File: src/rtl/arith_pkg.sv
// Shared encodings for the arithmetic sequencer: operation select and FSM states.
package arith_pkg;

  localparam logic [1:0] OP_ADD = 2'b00;
  localparam logic [1:0] OP_SUB = 2'b01;
  localparam logic [1:0] OP_MUL = 2'b10;
  localparam logic [1:0] OP_DIV = 2'b11;

  typedef enum logic [2:0] {
    IDLE,
    ADD,
    MUL,
    DIV,
    DIV_FIX,
    DONE
  } state_t;

endpackage

File: src/rtl/addsub_unit.sv
// Combinational W-bit adder/subtractor: s = x + (y ^ sub) + sub, with carry-out and
// signed overflow taken from the carries around the MSB.
module addsub_unit #(
  parameter int W = 33
) (
  input  logic [W-1:0] x,
  input  logic [W-1:0] y,
  input  logic         sub,
  output logic [W-1:0] s,
  output logic         cout,
  output logic         ovf
);

  logic [W-1:0] yx;
  logic         c_msb;

  assign yx = y ^ {W{sub}};
  assign {c_msb, s[W-2:0]} = {1'b0, x[W-2:0]} + {1'b0, yx[W-2:0]} + {{(W-1){1'b0}}, sub};
  assign {cout, s[W-1]}    = {1'b0, x[W-1]} + {1'b0, yx[W-1]} + {1'b0, c_msb};
  assign ovf               = c_msb ^ cout;

endmodule

File: src/rtl/arith_sequencer.sv
// Multi-cycle add/sub, Booth signed multiply and non-restoring unsigned divide,
// all time-sharing one WIDTH+1-bit adder under a small FSM.
module arith_sequencer
  import arith_pkg::*;
#(
  parameter int WIDTH = 32
) (
  input  logic             clk,
  input  logic             rst,
  input  logic             start,
  input  logic [1:0]       op,
  input  logic [WIDTH-1:0] a,
  input  logic [WIDTH-1:0] b,
  output logic             busy,
  output logic             done,
  output logic [WIDTH-1:0] result_hi,
  output logic [WIDTH-1:0] result_lo,
  output logic             ovf,
  output logic             dbz
);

  localparam int CW = $clog2(WIDTH) + 1;

  state_t           state, state_nxt;
  logic [WIDTH-1:0] opa, opb;
  logic             sub_r;
  logic [WIDTH:0]   acc;          // Booth A or divider R
  logic [WIDTH-1:0] qr;           // multiplier / quotient shift register
  logic             q1;
  logic [CW-1:0]    cnt;

  logic [WIDTH:0]   add_x, add_y, add_s, booth_a, div_fix;
  logic             add_sub, add_ovf, add_cout_unused;

  addsub_unit #(.W(WIDTH + 1)) u_addsub (
    .x   (add_x),
    .y   (add_y),
    .sub (add_sub),
    .s   (add_s),
    .cout(add_cout_unused),
    .ovf (add_ovf)
  );

  // In ADD the operands ride one bit up so the unit's MSB overflow is the
  // WIDTH-bit signed overflow; bit 0 absorbs the subtract carry-in.
  always_comb begin
    add_x   = '0;
    add_y   = '0;
    add_sub = 1'b0;
    case (state)
      ADD: begin
        add_x   = {opa, 1'b0};
        add_y   = {opb, 1'b0};
        add_sub = sub_r;
      end
      MUL: begin
        add_x   = acc;
        add_y   = {opa[WIDTH-1], opa};
        add_sub = qr[0];
      end
      DIV: begin
        add_x   = {acc[WIDTH-1:0], qr[WIDTH-1]};
        add_y   = {1'b0, opb};
        add_sub = ~acc[WIDTH];
      end
      DIV_FIX: begin
        add_x   = acc;
        add_y   = {1'b0, opb};
      end
      default: ;
    endcase
  end

  assign booth_a = (qr[0] ^ q1) ? add_s : acc;
  assign div_fix = acc[WIDTH] ? add_s : acc;

  always_comb begin
    state_nxt = state;
    case (state)
      IDLE:
        if (start) begin
          case (op)
            OP_MUL:  state_nxt = MUL;
            OP_DIV:  state_nxt = (b == '0) ? DONE : DIV;
            default: state_nxt = ADD;
          endcase
        end
      ADD:     state_nxt = DONE;
      MUL:     if (cnt == '0) state_nxt = DONE;
      DIV:     if (cnt == '0) state_nxt = DIV_FIX;
      DIV_FIX: state_nxt = DONE;
      DONE:    state_nxt = IDLE;
      default: state_nxt = IDLE;
    endcase
  end

  always_ff @(posedge clk or posedge rst) begin
    if (rst) state <= IDLE;
    else     state <= state_nxt;
  end

  always_ff @(posedge clk or posedge rst) begin
    if (rst) begin
      opa       <= '0;
      opb       <= '0;
      sub_r     <= 1'b0;
      acc       <= '0;
      qr        <= '0;
      q1        <= 1'b0;
      cnt       <= '0;
      result_hi <= '0;
      result_lo <= '0;
      ovf       <= 1'b0;
      dbz       <= 1'b0;
    end else begin
      case (state)
        IDLE:
          if (start) begin
            opa   <= a;
            opb   <= b;
            sub_r <= (op == OP_SUB);
            acc   <= '0;
            qr    <= (op == OP_DIV) ? a : b;
            q1    <= 1'b0;
            cnt   <= CW'(WIDTH);
            ovf   <= 1'b0;
            dbz   <= 1'b0;
            if (op == OP_DIV && b == '0) begin
              result_lo <= '1;
              result_hi <= a;
              dbz       <= 1'b1;
            end
          end
        ADD: begin
          result_lo <= add_s[WIDTH:1];
          result_hi <= {WIDTH{add_s[WIDTH]}};
          ovf       <= add_ovf;
        end
        MUL:
          if (cnt != '0) begin
            {acc, qr, q1} <= {booth_a[WIDTH], booth_a, qr};
            cnt           <= cnt - CW'(1);
          end else begin
            result_hi <= acc[WIDTH-1:0];
            result_lo <= qr;
          end
        DIV:
          if (cnt != '0) begin
            acc <= add_s;
            qr  <= {qr[WIDTH-2:0], ~add_s[WIDTH]};
            cnt <= cnt - CW'(1);
          end
        DIV_FIX: begin
          acc       <= div_fix;
          result_hi <= div_fix[WIDTH-1:0];
          result_lo <= qr;
        end
        default: ;
      endcase
    end
  end

  assign busy = (state != IDLE);
  assign done = (state == DONE);

endmodule
File: config.mk
export PLATFORM = asap7
export DESIGN_NAME = arith_sequencer
export DESIGN_NICKNAME = d
export VERILOG_FILES = /design/src/rtl/arith_pkg.sv /design/src/rtl/addsub_unit.sv /design/src/rtl/arith_sequencer.sv
export SDC_FILE = /design/constraint.sdc
export NUM_CORES = 1
export LEC_CHECK = 0
export ABC_AREA = 1
export ABC_CLOCK_PERIOD_IN_PS = 1131
export BUFFER_PORTS_ARGS = -buffer_cell BUFx3_ASAP7_75t_R
export CORE_ASPECT_RATIO = 0.7
export CORE_MARGIN = 1
export CORE_UTILIZATION = 40
export CORNER = WC
export CTS_CLUSTER_DIAMETER = 8
export DETAILED_ROUTE_END_ITERATION = 10
export GPL_ROUTABILITY_DRIVEN = 1
export PLACE_DENSITY = 0.6
export SYNTH_ARGS = -nofsm -noshare
export SYNTH_HDL_FRONTEND = slang
export SYNTH_SLANG_ARGS = --single-unit
File: constraint.sdc
# times in ps, capacitances in fF
create_clock -name clk -period 1131 [get_ports clk]
set_input_delay 56.55 -clock clk [delete_from_list [all_inputs] [get_ports clk]]
set_output_delay 56.55 -clock clk [all_outputs]
set_load 10 [all_outputs]
==> impl_results.md, run 1 <==
- Status: finished clean
- WS Path Type: flop to flop
- FMAX: 0.9429 GHz
- Worst VDD drop: between 1000 and 1500 uV
- Total number of vias: between 20000 and 25000
- Vias per inst: about 8.0
- DPL Wire Length: 6916 um
- Max-slew violations: 0
- Setup WS pre-CTS: 102.3 ps
- CTS Sinks: just over 200
- Worst setup margin: approximately 70 ps
- Rows: just over 80
- Initial Util: 0.4043
- Setup crit end kind: flop
- Gate Count Post-Synth: 2479
- Clock Skew: 17.24 ps
- First-pass GRT wire length: roughly 13000 um
- CP top delay family: simple AND/OR/NAND/NOR gates
- WP buf/inv: 3
- Cts repair resizes: 0
- CTS Buffer Depth: 3
- Area share of and/or/nand/nor cells after synthesis: 0.2783
- Max-Cap Viols: 0
- Synthesized area per cell: 0.1180 um2
- Compound-Gate Fraction of Synth Area: 0.3348
- Worst slew pin tran: 273.5 ps
- Vias in the first global route: approximately 22000
- CTS tree: built
- Worst skew pair latency: between 100 and 150 ps
- Clock transition at the registers of the reported paths: about 24 ps
- Crit path required time: roughly 1200 ps
- Area leader, netlist: DFFASRHQNx1
- Area Overhead vs Synth: 11.63%
- Core ar.: 723.7 um2
- Setup TNS: 0 ps
- Fin. Hold Viols: 0
- Num CTS Buffers: 16
- Post-synthesis cell area: approximately 290 um2
- Fraction of registers with async set/reset: 1.000
- Commonest non-fill, non-tap cell in the layout: INVx1
- Design Area, Final: approximately 330 um2
- Hold Crit Class: input port to async pin
- Die area: ~850 um2
- Die W: roughly 34 um
- Most area-consuming cells after synthesis: DFFASRHQNx1, AOI21x1, NAND2x1
- Final #Nets: approximately 2900
- Seq/Total Area, Yosys: 0.2669
- WL M4: ~1100 um
- Max transition margin: 0.1454
- Crit path largest cell delay: 150 ps
- Drt first pass iters: 4
- # DRC: 0
- Min Tclk post-route: between 1000 and 1500 ps
- Cell variety after synth: 44
- XOR/XNOR Fraction of Synth Area: 0.02138
- # setup viols final: 0
- Post CTS Setup Buffer Count: 0
- Main combinational cell family by area after synthesis: compound AO/OA/AOI/OAI gates
- Final wirelength: about 9000 um
- Adder-cell area share of the yosys netlist: 0.001146
- Routed WL per cell: between 2 and 3 um
- Crit path cell chain: INVx5 > NAND2x2 > NOR3x1 > NOR2x1 > NAND2x2 > BUFx6f > NAND2x1 > AOI21x1 > NOR2x1 > NOR2x1 > NAND2x2 > NOR2x1 > AOI21x1 > NAND3x1 > AOI21x1 > NOR2x2 > BUFx5 > AOI22x1
- Layout cell share with drive strength beyond 1: 0.2067
- Port bufs: 136
- Post-synth top area share: 0.2669
- Ant. Diodes: 0
- Syn. warnings: 1
- Post-route ant nets: 0
- Initial DRC count: 571
- R2R depth: 18
- RSZ-0062 raised after global routing: false
- Commonest cells after routing, fill and taps aside: INVx1, NAND2x1, NOR2x1
- Total congestion overflow: 0
- Period utilisation layout: 0.9377
- PwrDens: 904.7 mW/mm2
- Area after DPL: 311.8 um2
- CP most frequent cell: NOR2x1
- CP max FO: 32
- Leak: roughly 4300 nW
- Largest net degree at the start of global routing: 70
- Placer Congestion: about 0.63
- Critical Path AT: around 1200 ps
- Slowest cell on crit path: DFFASRHQNx1
- Die H: between 20 and 25 um
- Boundary pin count: ~140
- Critical Path Stages: 18
- GRT Resource Usage Total: 0.1239
- Htree depth: 1
- Critical Path Source Type: flop
- Ys flop type: DFFASRHQNx1
- Number of synthesized register bits: a little over 200
- M2 WL: between 3000 and 4000 um
- Clock root buffer: BUFx8
- M3 routed WL: 4243 um
[flip-flops by register name (all words and copies together) (netlist names), 3 cells and up]
signal / flops
state: 3
result_hi: 32
opb: 32
acc: 33
cnt: 6
result_lo: 32
opa: 32
qr: 32
[power breakdown]
| group | internal, mW | switching (mW) |
|---|---|---|
| registers | 0.108 | 0 |
| clock network | 0.0795 | 0.0781 |
| logic | 0.00885 | 0.0165 |
[area by class of cell]
cell class                      instances  area, um2
Timing Repair Buffer                  284      23.58
Clock inverter                         10      2.770
Sequential cell                       206      78.09
Inverter                              361      16.14
Fill cell                            3724      397.1
Multi-Input combinational cell       1765      186.0
Tie cell                              206      9.010
Tap cell                              208      6.065
Clock buffer                           18      4.972
[cells in the mapped netlist, drive strengths merged, types with 5 or more instances]
library cell  count
BUF             146
OR4               9
AOI221            8
AOI22            42
AND2             37
OAI22            30
OA21            110
NOR3              5
NAND3            37
OAI21           115
AOI211            7
AOI21           258
AND3             90
OA22             29
XOR2             35
OR3              10
AO32             22
AO21            208
NOR2            327
INV             361
NAND2           342
AO221            31
DFFASRHQN       206
[layer usage]
metal | GRT usage | part of all wire | up-vias
M4 | 0.03661 | 0.13 | 137
M3 | 0.2450 | 0.48 | 1804
M5 | 0.01138 | 0.014 | 6
M7 | 0 | 0 | -
M1 | - | - | 8706
M6 | 0 | 0.00067 | 0
M2 | 0.3101 | 0.38 | 13790
[tightest hold or removal path, cell delays in order]
cell	delay [ps]
BUFx2	23
BUFx3	27
INVx4	73
[through the flow]
step | total power, mW | utilization | hold WS (ps) | cells
floorplan | 0.1263 | - | 67.15 | 2684
detailed placement | 0.1350 | 0.4308 | 83.55 | 2933
finish | 0.2955 | 0.4513 | 3.326 | 3058
global route | 0.3029 | 0.4513 | 1.319 | 3058
global placement | 0.1350 | 0.4308 | 83.00 | 2933
CTS | 0.2957 | 0.4512 | 0.4729 | 3057
[final timing paths]
| path | start | endpoint | slack (ps) |
|---|---|---|---|
| setup / recovery | state[1] | result_hi[0] | 70 |
| hold / removal | rst | qr[23] | 3 |
| setup reg to reg | state[1] | result_hi[0] | 70 |
| hold reg to reg | cnt[5] | cnt[5] | 83 |
| max in group asynchronous | rst | cnt[0] | 873 |
| min in group clk | a[5] | result_hi[5] | 6 |
[cells by family (layout without fill, tap and decap cells)]
logic type	Yosys count	count (layout)
DFF	206	206
xor gates and xnor gates	39	39
buffers and inverters	507	673
and+or+nand+nor	861	861
adders and majority gates	2	2
AOI/OAI and AO/OA	863	863
other	1	206
[timing repair]
item | in CTS | in global routing
hold buffers | 96 | 1
endpoints found under the setup margin | 0 | 0
endpoints found under the hold margin | 138 | 1
Power figures use the tool's default switching activity.
==> run 2: changes to the inputs <==
Settings changed: ABC_CLOCK_PERIOD_IN_PS 1131 to 1230.
Clock period 1131 ps to 1230 ps, I/O delays scaled along.
==> run 2 against run 1 <==
Against the previous run:
- worst setup slack improved by 59 ps
- largest cell class unchanged
- critical path depth increased by 1
- cell area about the same
- clock skew decreased by 3.1 ps
- critical path type unchanged
- non-clock buffer count decreased by 10
- count of clock-buffer cells in the layout increased by 3
- utilization about the same
- total power decreased by 3.3%
- clock power about the same
==> impl_results.md, run 2 (synthesis gave the netlist of run 1 again) <==
- Port bufs: 136 (unchanged)
- CTS tree: built
- Largest net degree at the start of global routing: 70 (unchanged)
- CP most frequent cell: OAI21x1
- Max transition margin: 0.2160 (+0.07053)
- RSZ-0062 raised after global routing: false
- CTS Buffer Depth: 3 (unchanged)
- Clock root buffer: BUFx8
- Core ar.: 723.7 um2 (unchanged)
- DP Cell Count: 2934 (+0.034%)
- Initial Util: 0.4043 (unchanged)
- Die W: 34.33 um (unchanged)
- Sw Share: 0.3145 (-0.005632)
- # DRC: 0 (unchanged)
- Crit path largest cell delay: 157 ps (+7 ps)
- GRT Resource Usage Total: 0.1234 (-0.0004832)
- Drt first pass iters: 4 (unchanged)
- Setup WS pre-CTS: 157.2 ps (+54.90 ps)
- Critical Path AT: 1184 ps (+31 ps)
- Clock Power Share: 0.558 (+0.024)
- DPL Wire Length: 6820 um (-1.4%)
- PwrDens: 876.1 mW/mm2 (-3.2%)
- Ant. Diodes: 0 (unchanged)
- Total number of vias: 24590 (+0.60%)
- Critical Path Stages: 19 (+1)
- CP max FO: 16 (-50%)
- Clock Skew: 14.09 ps (-3.149 ps)
- Area after DPL: 311.7 um2 (about the same)
- Pwr Total: 0.2859 mW (-3.3%)
- Final wirelength: 8977 um (+0.71%)
- FF-to-FF Start: state[0]
- Layout cell share with drive strength beyond 1: 0.2050 (-0.001674)
- WP buf/inv: 4 (+1)
- Worst slew pin tran: 250.9 ps (-22.57 ps)
- Hold Crit Class: input port to flop
- Internal Power: 0.1917 mW (-2.5%)
- Hold depth: 3
- Leak: 4287 nW (about the same)
- Post-route ant nets: 0 (unchanged)
- Commonest non-fill, non-tap cell in the layout: INVx1
- Sw power: 0.08992 mW (-5.0%)
- Initial DRC count: 519 (-9.1%)
- Crit path cell chain: INVx3 > NAND3x2 > NAND2x2 > BUFx3 > NAND2x1 > NAND2x1 > NOR2x1 > OAI21x1 > NAND2x1 > NOR2x2 > NAND2x2 > OAI21x1 > INVx1 > OAI21x1 > OAI21x1 > AOI21x1 > NOR2x2 > BUFx2 > AOI22x1
- Cts repair resizes: 0 (unchanged)
- Max-slew violations: 0 (unchanged)
- Vias in the first global route: 21160 (-1.8%)
- Setup TNS: 0 ps (unchanged)
- Final #Nets: 2903 (-0.24%)
- CTS Sinks: 206 (unchanged)
- Htree depth: 1 (unchanged)
- Status: finished clean
- Hold wc startpoint: a[31]
- Worst setup margin: 129.4 ps (+58.99 ps)
- FMAX: 0.9086 GHz (-3.6%)
- Non-filler cells, final: 3052 (-0.20%)
- Die H: 24.63 um (unchanged)
- Min Tclk post-route: 1101 ps (+40.01 ps)
- Comb power frac: 0.092 (-0.006)
- Period utilisation layout: 0.8948 (-0.04295)
- Crit path required time: 1313 ps (+90 ps)
- Placer Congestion: 0.6271 (-1.1%)
- Vias per inst: 8.056 (+0.80%)
- Num CTS Buffers: 19 (+3)
- Fin. Hold Viols: 0 (unchanged)
- Routed WL per cell: 2.941 um (+0.90%)
- R2R depth: 19 (+1)
- Total congestion overflow: 0 (unchanged)
- Boundary pin count: 137 (unchanged)
- # setup viols final: 0 (unchanged)
- Largest register FFs: 33 (unchanged)
- Critical Path Source Type: flop
- Worst skew pair latency: 130 ps (-2 ps)
- Clock transition at the registers of the reported paths: 24 ps (about the same)
- Commonest cells after routing, fill and taps aside: INVx1, NAND2x1, NOR2x1
- Design Area, Final: 326.3 um2 (about the same)
- First-pass GRT wire length: 12980 um (-0.94%)
- Worst setup path start: state[0]
- Seq pwr share: 0.350 (-0.018)
- Setup crit end kind: flop
- WS Path Type: flop to flop
- Die area: 845.4 um2 (unchanged)
- Rows: 83 (unchanged)
- Slowest cell on crit path: DFFASRHQNx1
- CP top delay family: simple AND/OR/NAND/NOR gates
- Worst VDD drop: 1284 uV (-9.8%)
- Area Overhead vs Synth: 11.53% (about the same)
- Biggest register: acc
- Max-Cap Viols: 0 (unchanged)
run 2: power by group through the flow:
stage / Combinational (mW) / Clock (mW) / Sequential (mW)
floorplan: 0.0133 / 0 / 0.103
global placement: 0.0219 / 0 / 0.102
detailed placement: 0.0219 / 0 / 0.102
CTS: 0.0258 / 0.160 / 0.100
global route: 0.0273 / 0.166 / 0.100
finish: 0.0263 / 0.159 / 0.100
run 2: worst min-delay path: stages:
cell and delay, ps:
BUFx2 23, BUFx3 35, AO21x1 36
run 2: path summary, 6_finish.rpt:
check,end,slack (ps)
worst min-delay path,opa[31],5
worst min register to register,cnt[5],83
worst max register to register,result_hi[16],129
max in group asynchronous,opa[2],847
min in group asynchronous,result_lo[24],15
worst max-delay path,result_hi[16],129
run 2: final cells by class:
class / instances / area (um2)
Clock buffer: 21 / 5.803
Sequential cell: 206 / 78.09
Multi-Input combinational cell: 1765 / 186.0
Tap cell: 208 / 6.065
Tie cell: 206 / 9.010
Clock inverter: 11 / 2.508
Timing Repair Buffer: 274 / 22.72
Inverter: 361 / 16.14
Fill cell: 3746 / 397.4
run 2: what timing repair did:
action	4_1_cts	5_1_grt
hold buffers	85	1
setup buffers	0	0
hold endpoints to repair	118	1
run 2: stage by stage:
stage            util  hold WS, ps
2_1_floorplan       -        72.10
3_3_place_gp   0.4308        81.20
3_5_place_dp   0.4308        82.48
4_1_cts        0.4508       0.2693
5_1_grt        0.4509       0.6141
6_report       0.4509        4.657
run 2: layer usage:
metal | up-vias | wire length [um] | global-route usage
M5 | 6 | 149 | 0.01397
M3 | 1947 | 4198 | 0.2394
M4 | 165 | 1219 | 0.04066
M6 | 2 | 3 | 0
M2 | 13770 | 3401 | 0.3084
M7 | - | 5 | 0
M1 | 8693 | - | -
